--- src/rtl/xclk_cfg_sched_if.sv ---
// Bus bundle for xclk_cfg_sched: requester handshake in, crossed config word and
// status out. Master = requester side, slave = scheduler.
interface xclk_cfg_sched_if #(
  parameter int NREQ = 4,
  parameter int SIZE = 32
);
  localparam int IDW = (NREQ > 1) ? $clog2(NREQ) : 1;

  logic [NREQ-1:0]      REQ;
  logic [NREQ*SIZE-1:0] REQ_DATA;
  logic                 FREEZE;
  logic [NREQ-1:0]      ACK;
  logic [IDW-1:0]       GRANT_ID;
  logic [SIZE-1:0]      CFG_OUT;
  logic                 CFG_STABLE;
  logic                 BUSY;
  logic [15:0]          UPDATE_COUNT;

  modport master (
    output REQ, REQ_DATA, FREEZE,
    input  ACK, GRANT_ID, CFG_OUT, CFG_STABLE, BUSY, UPDATE_COUNT
  );

  modport slave (
    input  REQ, REQ_DATA, FREEZE,
    output ACK, GRANT_ID, CFG_OUT, CFG_STABLE, BUSY, UPDATE_COUNT
  );
endinterface

--- src/rtl/xclk_cfg_sched.sv ---
// Round-robin scheduler for one config word feeding a plain cross-clock register:
// one update at a time, held for SETTLE_CYCLES before it is declared stable.
module xclk_cfg_sched #(
  parameter int              NREQ          = 4,
  parameter int              SIZE          = 32,
  parameter int              SETTLE_CYCLES = 8,
  parameter logic [SIZE-1:0] RESET_VALUE   = {SIZE{1'b0}}
) (
  input  logic              CLK,
  input  logic              RESET,
  xclk_cfg_sched_if.slave   bus
);

  localparam int             IDW      = (NREQ > 1) ? $clog2(NREQ) : 1;
  localparam int             CW       = (SETTLE_CYCLES > 1) ? $clog2(SETTLE_CYCLES) : 1;
  localparam logic [CW-1:0]  CNT_INIT = CW'(SETTLE_CYCLES - 1);
  localparam logic [IDW-1:0] ID_LAST  = IDW'(NREQ - 1);

  typedef enum logic [2:0] {
    ST_INIT   = 3'd0,
    ST_IDLE   = 3'd1,
    ST_LOAD   = 3'd2,
    ST_SETTLE = 3'd3,
    ST_DONE   = 3'd4
  } state_t;

  // Round-robin search from last+1 with wrap; MSB flags that a request was found.
  // Walking k downward lets the closest successor win without an early exit.
  function automatic logic [IDW:0] rr_pick(input logic [NREQ-1:0] req,
                                           input logic [IDW-1:0]  last);
    logic [IDW:0]   res;
    logic [IDW-1:0] pos;
    res = {1'b0, last};
    for (int k = NREQ; k >= 1; k--) begin
      pos = IDW'((int'(last) + k) % NREQ);
      res = req[pos] ? {1'b1, pos} : res;
    end
    return res;
  endfunction

  state_t           state_r, state_s;
  logic [CW-1:0]    cnt_r, cnt_s;
  logic [SIZE-1:0]  cfg_r, cfg_s;
  logic             stable_r, stable_s;
  logic [NREQ-1:0]  ack_r, ack_s;
  logic             busy_r, busy_s;
  logic [IDW-1:0]   grant_r, grant_s;
  logic [15:0]      update_count_r, update_count_s;
  logic [IDW:0]     pick_s;
  logic [SIZE-1:0]  word_s;

  // Word of the granted requester, selected with constant slices only.
  always_comb begin
    word_s = cfg_r;
    for (int i = 0; i < NREQ; i++) begin
      word_s = (grant_r == IDW'(i)) ? bus.REQ_DATA[i*SIZE +: SIZE] : word_s;
    end
  end

  // Next-state and next-output logic for the update sequencer.
  always_comb begin
    state_s        = state_r;
    cnt_s          = cnt_r;
    cfg_s          = cfg_r;
    stable_s       = stable_r;
    ack_s          = {NREQ{1'b0}};
    busy_s         = busy_r;
    grant_s        = grant_r;
    update_count_s = update_count_r;
    pick_s         = rr_pick(bus.REQ, grant_r);

    case (state_r)
      ST_INIT: begin
        if (cnt_r == {CW{1'b0}}) begin
          stable_s = 1'b1;
          state_s  = ST_IDLE;
        end else begin
          cnt_s = cnt_r - CW'(1);
        end
      end
      ST_IDLE: begin
        if (!bus.FREEZE && pick_s[IDW]) begin
          grant_s  = pick_s[IDW-1:0];
          busy_s   = 1'b1;
          stable_s = 1'b0;
          state_s  = ST_LOAD;
        end else begin
          state_s = ST_IDLE;
        end
      end
      ST_LOAD: begin
        cfg_s   = word_s;
        cnt_s   = CNT_INIT;
        state_s = ST_SETTLE;
      end
      ST_SETTLE: begin
        // The word stays frozen here; the far side samples it during this window.
        if (cnt_r == {CW{1'b0}}) begin
          ack_s          = {{(NREQ-1){1'b0}}, 1'b1} << grant_r;
          stable_s       = 1'b1;
          update_count_s = update_count_r + 16'd1;
          state_s        = ST_DONE;
        end else begin
          cnt_s = cnt_r - CW'(1);
        end
      end
      ST_DONE: begin
        busy_s  = 1'b0;
        state_s = ST_IDLE;
      end
      default: begin
        state_s  = ST_INIT;
        cnt_s    = CNT_INIT;
        stable_s = 1'b0;
        busy_s   = 1'b0;
      end
    endcase
  end

  // State and output registers; reset drops any update in flight without an ACK.
  always_ff @(posedge CLK or posedge RESET) begin
    if (RESET) begin
      state_r        <= ST_INIT;
      cnt_r          <= CNT_INIT;
      cfg_r          <= RESET_VALUE;
      stable_r       <= 1'b0;
      ack_r          <= {NREQ{1'b0}};
      busy_r         <= 1'b0;
      grant_r        <= ID_LAST;
      update_count_r <= 16'd0;
    end else begin
      state_r        <= state_s;
      cnt_r          <= cnt_s;
      cfg_r          <= cfg_s;
      stable_r       <= stable_s;
      ack_r          <= ack_s;
      busy_r         <= busy_s;
      grant_r        <= grant_s;
      update_count_r <= update_count_s;
    end
  end

  assign bus.ACK          = ack_r;
  assign bus.GRANT_ID     = grant_r;
  assign bus.CFG_OUT      = cfg_r;
  assign bus.CFG_STABLE   = stable_r;
  assign bus.BUSY         = busy_r;
  assign bus.UPDATE_COUNT = update_count_r;

endmodule

--- src/flat_wrapper.sv ---
// flat-port wrapper written by rule: the top's interface ports become plain ports
module xclk_cfg_sched_flat 
#(
  parameter int              NREQ          = 4,
  parameter int              SIZE          = 32,
  parameter int              SETTLE_CYCLES = 8,
  parameter logic [SIZE-1:0] RESET_VALUE   = {SIZE{1'b0}}
)
  (CLK, RESET, bus_REQ, bus_REQ_DATA, bus_FREEZE, bus_ACK, bus_GRANT_ID, bus_CFG_OUT, bus_CFG_STABLE, bus_BUSY, bus_UPDATE_COUNT);
  xclk_cfg_sched_if #(.NREQ(NREQ), .SIZE(SIZE)) bus_i ();
  input  logic CLK;
  input  logic RESET;
  input wire logic [$bits(bus_i.REQ)-1:0] bus_REQ;
  input wire logic [$bits(bus_i.REQ_DATA)-1:0] bus_REQ_DATA;
  input wire logic [$bits(bus_i.FREEZE)-1:0] bus_FREEZE;
  output wire logic [$bits(bus_i.ACK)-1:0] bus_ACK;
  output wire logic [$bits(bus_i.GRANT_ID)-1:0] bus_GRANT_ID;
  output wire logic [$bits(bus_i.CFG_OUT)-1:0] bus_CFG_OUT;
  output wire logic [$bits(bus_i.CFG_STABLE)-1:0] bus_CFG_STABLE;
  output wire logic [$bits(bus_i.BUSY)-1:0] bus_BUSY;
  output wire logic [$bits(bus_i.UPDATE_COUNT)-1:0] bus_UPDATE_COUNT;
  assign bus_i.REQ = bus_REQ;
  assign bus_i.REQ_DATA = bus_REQ_DATA;
  assign bus_i.FREEZE = bus_FREEZE;
  assign bus_ACK = bus_i.ACK;
  assign bus_GRANT_ID = bus_i.GRANT_ID;
  assign bus_CFG_OUT = bus_i.CFG_OUT;
  assign bus_CFG_STABLE = bus_i.CFG_STABLE;
  assign bus_BUSY = bus_i.BUSY;
  assign bus_UPDATE_COUNT = bus_i.UPDATE_COUNT;
  xclk_cfg_sched #(.NREQ(NREQ), .SIZE(SIZE), .SETTLE_CYCLES(SETTLE_CYCLES), .RESET_VALUE(RESET_VALUE)) u_core (.CLK(CLK), .RESET(RESET), .bus(bus_i));
endmodule
--- config.mk ---
export PLATFORM = ihp-sg13g2
export DESIGN_NAME = xclk_cfg_sched_flat
export DESIGN_NICKNAME = d
export VERILOG_FILES = /design/src/rtl/xclk_cfg_sched_if.sv /design/src/rtl/xclk_cfg_sched.sv /design/src/flat_wrapper.sv
export SDC_FILE = /design/constraint.sdc
export NUM_CORES = 1
export LEC_CHECK = 0
export ABC_AREA = 1
export BUFFER_PORTS_ARGS = -buffer_cell sg13g2_buf_2
export CORE_MARGIN = 20
export CORE_UTILIZATION = 43
export DETAILED_ROUTE_END_ITERATION = 12
export PLACE_DENSITY_LB_ADDON = 0.2
export SLEW_MARGIN = 30
export SYNTH_ARGS = -nofsm -noshare
export SYNTH_HDL_FRONTEND = slang
export SYNTH_SLANG_ARGS = --single-unit
--- constraint.sdc ---
create_clock -name CLK -period 1.4 [get_ports CLK]
set_input_delay 0.07 -clock CLK [delete_from_list [all_inputs] [get_ports CLK]]
set_output_delay 0.07 -clock CLK [all_outputs]
set_load 0.01 [all_outputs]
# Word level (Yosys, flattened, before mapping)
# Index checks and enable logic that the tools add are counted.
# totals
regBits	62
memories	0
romBits	0
ramBits	0
latchBits	0
in_bits	135
# classes
order_cmp	4
n_addsub	6
bitwise	3
reduce_logical	18
n_div	0
multipliers	0
n_eq_ne	12
n_mux	29
n_shift	1
# ops
operator	n
2-to-1 mux 32 bit	4
2-to-1 mux 3 bit	7
adder 16 x 1 -> 16 bit, second input constant	1
one-hot mux 3 bit (5 select lines)	1
< comparator 2 x 3 -> 1 bit, second input constant	4
AND reduction 2 bit	5
binary-select mux 1 bit (select 2 bit)	4
2-to-1 mux 4 bit	2
!= test 2 x 1 -> 1 bit, second input constant	4
nonzero test 4 bit	2
2-to-1 mux 1 bit	7
equality test 3 x 2 -> 1 bit, second input constant	2
logical NOT 3 bit	2
one-hot mux 3 bit (2 select lines)	1
AND reduction 3 bit	2
OR reduction 2 bit	3
adder 2 x 1 -> 2 bit, second input constant	2
adder 2 bit, second input constant	2
equality test 2 bit, second input constant	2
<< shifter 1 x 2 -> 4 bit, first input constant	1
equality test 3 x 1 -> 1 bit, second input constant	1
equality test 3 bit, second input constant	1
NOT 1 bit	3
one-hot mux 1 bit (3 select lines)	1
9 further kinds	9

# Depth between registers and ports, before layout
# Gate-level depths: netlist of run 1.
# logic_depth
depth_word	10
ltp_mapped	10

# Worst setup path before layout of run 1
# No wires, ideal clock.
# synth_path
path_type	flip-flop to flip-flop
from	reg u_core.state_r[0]
to	reg u_core.update_count_r[15], in the netlist u_core.bus.UPDATE_COUNT[15]
slack_ps	166
period_less_slack_ps	1234
t_arrival_ps	1115
setup_time_ps	119
stages_incl_launch_ff	9
path_cell_list	dfrbpq_1 -> inv_4 -> nor3_2 -> nand2_2 -> nor3_2 -> nand4_1 -> nor3_2 -> nand3_1 -> nand2_1
# synth_between
elab_chain_len	2
# synth_lines
item	line	text
start, declared	xclk_cfg_sched.sv:41	state_t state_r, state_s;
start signal, assigned	xclk_cfg_sched.sv:132	state_r <= state_s;
equality test 3 x 2 -> 1 bit	xclk_cfg_sched.sv:72	case (state_r)
AND reduction 2 bit (no source line)	--	
end signal, assigned	xclk_cfg_sched.sv:139	update_count_r <= update_count_s;
end, declared	xclk_cfg_sched.sv:48	logic [15:0] update_count_r, update_count_s;
# Every way passes these cells.
# A chain may end at the register's enable or synchronous reset.

# Final worst setup path of run 1
# layout_path
from	reg u_core.state_r[0]
to	reg u_core.update_count_r[14], in the netlist u_core.bus.UPDATE_COUNT[14]
# Same word-level chain as after synthesis.

==> impl_metrics.ini, run 1 <==
[timing]
period_share = 0.920
period_minus_slack_ns = 1.29
drv_fanout = 1
final_hold_viol_count = 0
worst_pin_slew_ns = 0.235
fmax_mhz = 776
setup_viol_count_final = 0
maxSlewHeadroom = 0.906
worst_slack_ns = 0.112
clock_skew_ns = 0.00574
drv_slew = 0

[worst_hold_path]
hold_end = u_core.bus.CFG_OUT[30]
min_from = bus_REQ_DATA[30]
holdPathStages = 4
min_path_type = input port to flip-flop

[logic_synthesis]
synth.area.mux_share = 0
synth_compound_area_frac = 0.250
ys_seq_elements = 62
synthFlopType = dfrbpq_1
synth_comb_area_leader = compound AO/OA/AOI/OAI gates
syn_inst = 417
syn_area_per_cell_sq_um = 14.7
synth-simple-area-share = 0.143
yosys_warnings = 1
synth_cell_types = 22
ys_seq_area_frac = 0.494
syn_area_sq_um = 6150
synthXorXnorAreaFrac = 0.0307
syn-num-nets = 552

[cts]
cts_buffer_depth = 2
cts_max_level = 4
clockRootBuffer = buf_4
cts_made_buffers = 17
cts_sinks = 62
clock_latency_ns = 0.33
cts_tree = done
clkTransAtPathRegs_ns = 0.03

[route]
drtIter0Drc = 235
first_pass_iters = 4
drt-total-wl_um = 18600
viasPerCell = 5.74
wl_per_cell_um = 26.5
post-route-drc-count = 0
num_vias = 4017
ant_nets = 0

[power]
pwr-share-comb = 0.375
p_clk_frac = 0.176
finalPower_mw = 7.74
p_int_mw = 5.34
p_switching_mw = 2.41
ir_drop_mv = 13.5
cellPowerDensity_nw_per_um2 = 840
power.leakage_nw = 334
seq_power_share = 0.450
p_sw_frac = 0.311

[status]
status = finished with violations
violations = max-fanout violations

[setup_path]
path_class = flip-flop to flip-flop
path_max_fanout = 4
crit_path_end_kind = flip-flop
r2r_slack_ns = 0.11
r2r-start = u_core.state_r[0]
start_kind = flip-flop
cp_data_required_time_ns = 1.60
arrival_ns = 1.48
rr_endpoint = u_core.bus.UPDATE_COUNT[14]
worstRegToRegCells = 8

[finish]
stdcell_count = 700
nets = 835
drive_gt1_frac = 0.334
area_delta_synth_final_pct = 49.9
diodes = 0
final_util = 0.683

[place]
hpwl_um = 14100
dp_slack_ns = 0.0352
gp_congestion = 0.631
dpl.cell_count = 636
io_buffers = 190

[grt]
antenna_found_initial = 0
grt_first_pass_wirelength_um = 27800
grt.overflow.total = 0
grt_pass1_vias = 4025
grt_max_degree = 17
track_usage = 0.0977

[die]
rows = 30
chipHeight_um = 160
initial_utilization = 0.456
fp.dieW_um = 160
dieArea_sq_um = 25500
core_area_sq_um = 13500
n_tap_cell = 0
io_pins = 191

[run]
max-cap-violations = 0
==> registers in the layout (all words and copies together) (netlist names) <==
signal,flops
u_core.bus.BUSY,1
u_core.bus.CFG_STABLE,1
u_core.bus.CFG_OUT,32
u_core.bus.ACK,4
u_core.cnt_r,3
u_core.bus.UPDATE_COUNT,16
u_core.state_r,3
u_core.bus.GRANT_ID,2
==> logic make-up after synthesis <==
logic type             count (synthesis)
AO/OA/AOI/OAI                        153
XOR/XNOR                              13
buffers and inverters                 83
flip-flops                            62
AND/OR/NAND/NOR                      106
==> worst max-delay path by stage <==
stage | from | to | slack (ns) | cells past startpoint
global route | u_core.bus.UPDATE_COUNT[2] | u_core.bus.UPDATE_COUNT[15] | -0.02 | 9
CTS | u_core.bus.UPDATE_COUNT[2] | u_core.bus.UPDATE_COUNT[14] | 0.04 | 7
floorplan | RESET | u_core.bus.ACK[0] | 0.03 | 1
finish | u_core.state_r[0] | u_core.bus.UPDATE_COUNT[14] | 0.11 | 8
detailed placement | u_core.bus.UPDATE_COUNT[2] | u_core.bus.UPDATE_COUNT[14] | 0.04 | 7
global placement | u_core.bus.UPDATE_COUNT[2] | u_core.bus.UPDATE_COUNT[15] | 0.12 | 9
==> stage by stage <==
step                TNS (ns)  hold WS [ns]  instance area (sq um)
global route         -0.0178       0.00345                   9220
finish                     0        0.0126                   9220
global placement           0         0.278                   8120
detailed placement         0         0.282                   8120
floorplan                  0         0.213                   6150
CTS                        0      0.000933                   9160
==> cells in the mapped netlist (all sizes together), types with 6 or more instances <==
cell type | count | area (sq um)
a21oi | 42 | 381
nor3 | 8 | 102
nand2 | 50 | 374
inv | 60 | 337
xnor2 | 6 | 87.1
a21o | 18 | 229
xor2 | 7 | 102
nor2 | 25 | 189
buf | 23 | 169
o21ai | 46 | 417
dfrbpq | 62 | 3040
nand2b | 6 | 54.4
nand3 | 10 | 90.7
a22oi | 47 | 510
==> power by group through the flow <==
stage | Sequential (mW) | Combinational (mW) | Clock [mW]
5_1_grt | 3.53 | 3.22 | 1.45
6_report | 3.48 | 2.90 | 1.36
2_1_floorplan | 3.55 | 1.60 | 0
3_5_place_dp | 3.50 | 2.78 | 0
3_3_place_gp | 3.48 | 2.73 | 0
4_1_cts | 3.48 | 2.87 | 1.38
==> layout by cell type (no fill, tap or decap), types with 7 or more instances in the layout <==
cell	n
nand2_1	46
buf_1	49
nand3_1	10
xor2_1	7
inv_1	60
dlygate4sd3_1	39
nor2_1	21
buf_2	197
buf_8	17
dfrbpq_1	58
o21ai_1	46
a21o_1	18
a21oi_1	42
a22oi_1	47
==> layout make-up <==
| class | instances | area, sq um |
|---|---|---|
| clock buffers | 17 | 392 |
| clock inverters | 2 | 10.9 |
| fillers | 682 | 4280 |
| inverters | 60 | 337 |
| multi-input cells | 272 | 2620 |
| flip-flops and latches | 62 | 3040 |
| repair buffers | 287 | 2820 |
==> timing repair <==
item | CTS | global route
setup buffers | 0 | 6
resized for setup | 0 | 7
hold endpoints to repair | 34 | 0
hold buffers | 39 | 0
setup endpoints to repair | 0 | 3
==> layer usage <==
metal,vias to the layer above,global-route usage,routed length (um)
Metal5,-,0,0
Metal3,121,0.141,7610
Metal1,2039,-,-
Metal4,0,0.00213,635
Metal2,1857,0.262,10300
==> worst max-delay path, cell delays in order, from the launching register on <==
cell and delay (ns):
dfrbpq_1 0.24, inv_4 0.05, nor3_2 0.13, nand2_2 0.09, nor3_2 0.12, nand4_1 0.13
buf_2 0.12, nor3_2 0.15, xor2_1 0.14
(Power assumes the default switching activity.)
==> run 2, diff against run 1 <==
PLACE_DENSITY = 0.78   (was unset)
PLACE_DENSITY_LB_ADDON = unset   (was 0.2)
==> run 2 against run 1 <==
  * The flow still finishes with violations (max-fanout violations)
  * Register-to-register slack is essentially flat
  * Critical path depth grew 1
  * Non-clock buffer count shrank 6
  * Die area is the same
  * Clock skew shrank 0.0031 ns
  * Critical endpoint is now u_core.bus.UPDATE_COUNT[15]
  * Largest cell class unchanged
==> impl_metrics.ini, run 2 (synthesis gave the netlist of run 1 again) <==
[status]
status = finished with violations
violations = max-fanout violations

[cts]
clkTransAtPathRegs_ns = 0.03
cts_tree = done
cts_buffer_depth = 2
cts_made_buffers = 17
clockRootBuffer = buf_4
clock_latency_ns = 0.33
cts_sinks = 62
cts_max_level = 4

[timing]
worst_slack_ns = 0.108
fmax_mhz = 774
period_share = 0.923
maxSlewHeadroom = 0.900
period_minus_slack_ns = 1.29
drv_fanout = 1
final_hold_viol_count = 0
clock_skew_ns = 0.00260
worst_pin_slew_ns = 0.251
rsz0062_at_grt = false
setup_tns_ns = 0
hold_ws_ns = 0.0142
drv_slew = 0
setup_viol_count_final = 0

[grt]
grt_pass1_vias = 4037
grt_max_degree = 17
antenna_found_initial = 0
grt_first_pass_wirelength_um = 28700
grt.overflow.total = 0
track_usage = 0.101

[setup_path]
path_cells = nand2_2 -> nor2_2 -> nand3_1 -> nor3_2 -> nand4_1 -> buf_2 -> nor3_2 -> nand3_1 -> nand2_1
crit_path_end_kind = flip-flop
crit_buf_inv = 1
r2r-start = u_core.bus.UPDATE_COUNT[1]
start_kind = flip-flop
cp_data_required_time_ns = 1.61
path_max_fanout = 4
worstRegToRegCells = 9
slowest_delay_ns = 0.22
crit_cells = 9
startpoint = u_core.bus.UPDATE_COUNT[1]
arrival_ns = 1.50
cpMaxStageDelayCell = dfrbpq_1
path_class = flip-flop to flip-flop
critPathTopFamily = simple AND/OR/NAND/NOR gates

[die]
initial_utilization = 0.456
rows = 30
core_area_sq_um = 13500
dieArea_sq_um = 25500
chipHeight_um = 160
n_tap_cell = 0
io_pins = 191
fp.dieW_um = 160

[finish]
stdcell_count = 694
seqCellArea_sq_um = 3040
final_common_cell = buf_2
fillers = 690
final_area_sq_um = 9170
final_util = 0.679
final_cell_mix = buf_2, dfrbpq_1, inv_1
drive_gt1_frac = 0.341
multi_input_area_sq_um = 2610
diodes = 0
nets = 829
area_delta_synth_final_pct = 49.2
largest_register_ffs = 32

[power]
cellPowerDensity_nw_per_um2 = 859
power.leakage_nw = 339
finalPower_mw = 7.88
ir_drop_mv = 15.9

[route]
first_pass_iters = 4
num_vias = 3975
viasPerCell = 5.73
drtIter0Drc = 228
wl_per_cell_um = 27.6
post-route-drc-count = 0
drt-total-wl_um = 19100
ant_nets = 0

[place]
hpwl_um = 15100
placed_area_sq_um = 8100
dp_slack_ns = -0.0252
gp_congestion = 0.627
dpl.cell_count = 635
io_buffers = 190

[worst_hold_path]
min_path_type = input port to flip-flop
min_from = bus_REQ_DATA[9]
holdPathStages = 4

[run]
max-cap-violations = 0
## run 2: cell types whose count changed in the layout (fill, tap and decap cells not counted), moves of 3 or more
cell,before,now
buf_1,49,44
inv_2,0,3
inv_1,60,57
dlygate4sd3_1,39,36
## run 2: tightest hold or removal path, cell delays in order
cell,delay [ns]
buf_2,0.06
nand2_1,0.03
a21o_1,0.10
a22oi_1,0.04
## run 2: final timing paths
kind | to | slack (ns)
max | u_core.bus.UPDATE_COUNT[15] | 0.11
min | u_core.bus.CFG_OUT[9] | 0.01
max reg2reg | u_core.bus.UPDATE_COUNT[15] | 0.11
min reg2reg | u_core.bus.UPDATE_COUNT[2] | 0.29
max in group asynchronous | u_core.bus.CFG_OUT[30] | 0.88
min in group asynchronous | u_core.bus.CFG_OUT[8] | 0.09
## run 2: routing by layer
| metal | share of wire | vias to the layer above | wire length, um | track usage |
|---|---|---|---|---|
| Metal1 | - | 2019 | - | - |
| Metal2 | 0.55 | 1818 | 10500 | 0.274 |
| Metal3 | 0.41 | 138 | 7910 | 0.146 |
| Metal4 | 0.040 | 0 | 764 | 0.000532 |
| Metal5 | 0 | - | 0 | 0 |
## run 2: layout make-up
type | instances | share of cell area
Sequential cell | 62 | 0.332
Timing Repair Buffer | 281 | 0.302
Multi-Input combinational cell | 272 | 0.285
Clock buffer | 17 | 0.0427
Inverter | 60 | 0.0374
Clock inverter | 2 | 0.00119
## run 2: report_power, final
part           internal (mW)  total [mW]  switching (mW)
sequential              3.25        3.49           0.237
clock                  0.863        1.34           0.478
combinational           1.31        3.05            1.74
## run 2: timing repair
| item | in CTS | in global routing |
|---|---|---|
| hold buffers | 36 | 0 |
| pin swaps | 2 | 5 |
| endpoints found under the setup margin | 2 | 6 |
| endpoints found under the hold margin | 33 | 0 |
| gates resized for setup | 0 | 18 |
| cloned | 0 | 0 |
| setup buffers | 2 | 2 |
==> run 3, diff against run 2 <==
ABC_AREA = unset   (was 1)
==> run 3 against run 2 <==
  * The run still ends with max-fanout violations unresolved
  * Flip-flop and latch count unchanged
  * Sequential power rose by 2%
  * Via count decreased by 28%
  * Largest cell class unchanged
  * Total power up 1.9%
  * Wire length fell by 19%
==> impl_metrics.ini, run 3 <==
[setup_path]
slowest_delay_ns = 0.24
start_kind = flip-flop
crit_buf_inv = 1
critPathTopFamily = simple AND/OR/NAND/NOR gates
path_class = flip-flop to flip-flop
path_cells = buf_1 -> nand2b_1 -> nor3_1 -> nand2_1 -> a221oi_1 -> mux2_1
crit_path_end_kind = flip-flop
arrival_ns = 1.50
cpMaxStageDelayCell = dfrbpq_1
cp_data_required_time_ns = 1.61
path_max_fanout = 8

[logic_synthesis]
syn_inst = 260
ys_seq_area_frac = 0.492
synth_commonest_cells = dfrbpq_1, mux2_1, mux4_1, nand2_1, xnor2_1
syn-num-nets = 395
yosysTopAreaCellShare = 0.492
ys_seq_elements = 62
yosys_warnings = 1
syn_area_per_cell_sq_um = 23.8
synth_most_common_cell = dfrbpq_1
synth_cell_types = 28
synthFlopType = dfrbpq_1
syn_area_sq_um = 6180
synth_top_area_cell = dfrbpq_1
synth_top_cells_by_area = dfrbpq_1, mux4_1, mux2_1

[finish]
final_cell_mix = buf_2, dfrbpq_1, mux2_1
area_delta_synth_final_pct = 38.1
drive_gt1_frac = 0.453
nets = 630
final_area_sq_um = 8530
final_common_cell = buf_2
stdcell_count = 495
diodes = 0
largest_register_ffs = 32

[timing]
clock_skew_ns = 0.00427
hold_ws_ns = 0.0680
worst_slack_ns = 0.106
setup_viol_count_final = 0
worst_pin_slew_ns = 0.297
maxSlewHeadroom = 0.882
rsz0062_at_grt = false
setup_tns_ns = 0
drv_slew = 0
period_share = 0.924
period_minus_slack_ns = 1.29
final_hold_viol_count = 0
fmax_mhz = 773
drv_fanout = 1

[grt]
track_usage = 0.0818
grt_max_degree = 17
grt_first_pass_wirelength_um = 23200
antenna_found_initial = 0
grt.overflow.total = 0
grt_pass1_vias = 3093

[place]
gp_congestion = 0.643
placed_area_sq_um = 8110
io_buffers = 190
dp_slack_ns = 0.151
dpl.cell_count = 475
hpwl_um = 13300

[power]
p_int_mw = 6.07
p_switching_mw = 1.96
p_clk_frac = 0.165
pwr-share-comb = 0.391
cellPowerDensity_nw_per_um2 = 941
p_sw_frac = 0.244
power.leakage_nw = 410
seq_power_share = 0.444
ir_drop_mv = 42.7

[status]
status = finished with violations
violations = max-fanout violations

[route]
num_vias = 2858
post-route-drc-count = 0
viasPerCell = 5.77
first_pass_iters = 4
drtIter0Drc = 194
ant_nets = 0
wl_per_cell_um = 31.2
drt-total-wl_um = 15400

[die]
rows = 31
dieArea_sq_um = 25600
core_area_sq_um = 14000
chipHeight_um = 160
fp.dieW_um = 160
io_pins = 191
initial_utilization = 0.441
n_tap_cell = 0

[cts]
cts_max_level = 4
clockRootBuffer = buf_4
cts_setup_buffers = 0
clock_latency_ns = 0.33
cts_tree = done
cts_sinks = 62
clkTransAtPathRegs_ns = 0.03
cts_buffer_depth = 2
cts_made_buffers = 17

[run]
max-cap-violations = 0

[worst_hold_path]
min_path_type = input port to flip-flop
## run 3: area by class of cell
class	count	area [sq um]
inverters	6	32.7
clock buffers	17	392
flip-flops and latches	62	3040
repair buffers	232	2090
fillers	697	5470
clock inverters	2	10.9
multi-input cells	176	2970
## run 3: path summary, 6_finish.rpt
check | from | to | slack [ns] | cells after the start
hold reg to reg | u_core.bus.UPDATE_COUNT[15] | u_core.bus.UPDATE_COUNT[15] | 0.29 | 1
max in group asynchronous | RESET | u_core.state_r[1] | 0.89 | 4
setup / recovery | u_core.state_r[0] | u_core.bus.GRANT_ID[1] | 0.11 | 6
setup reg to reg | u_core.state_r[0] | u_core.bus.GRANT_ID[1] | 0.11 | 6
hold / removal | bus_REQ[3] | u_core.bus.GRANT_ID[0] | 0.07 | 4
min in group asynchronous | RESET | u_core.bus.CFG_OUT[8] | 0.11 | 2
## run 3: cells by family (layout without fill, tap and decap cells)
kind of cell | Yosys count | after routing | share of synthesized area
mux | 67 | 67 | 0.300
simple gates | 67 | 67 | 0.0996
flops | 62 | 62 | 0.492
compound gates | 25 | 25 | 0.0408
buf+inv | 22 | 257 | 0.0279
xor+xnor | 17 | 17 | 0.0399
## run 3: routing by layer
metal   vias to the layer above  track usage  wire [um]
Metal3                       61        0.129       6760
Metal5                        -            0          0
Metal1                     1531            -          -
Metal2                     1266        0.205       8320
Metal4                        0      0.00266        342
## run 3: power groups by stage
stage / combinational (mW) / sequential (mW) / clock (mW)
after floorplan: 2.09 / 3.62 / 0
after global placement: 3.09 / 3.57 / 0
after detailed placement: 3.17 / 3.59 / 0
after CTS: 3.16 / 3.57 / 1.35
after global routing: 3.35 / 3.62 / 1.44
final: 3.14 / 3.56 / 1.33
## run 3: per-stage QoR
step | util | total power, mW
final | 0.609 | 8.03
after floorplan | - | 5.71
after global placement | 0.579 | 6.66
after global routing | 0.609 | 8.41
after CTS | 0.609 | 8.09
after detailed placement | 0.579 | 6.75
## run 3: what timing repair did
action	in CTS	in global routing
gates resized for setup	0	0
endpoints found under the setup margin	0	0
hold buffers	1	0
hold endpoints to repair	1	0
## run 3: worst min-delay path, stage by stage
cell and delay (ns):
buf_2 0.09, o21ai_1 0.07, nor2b_1 0.06, a22oi_1 0.06
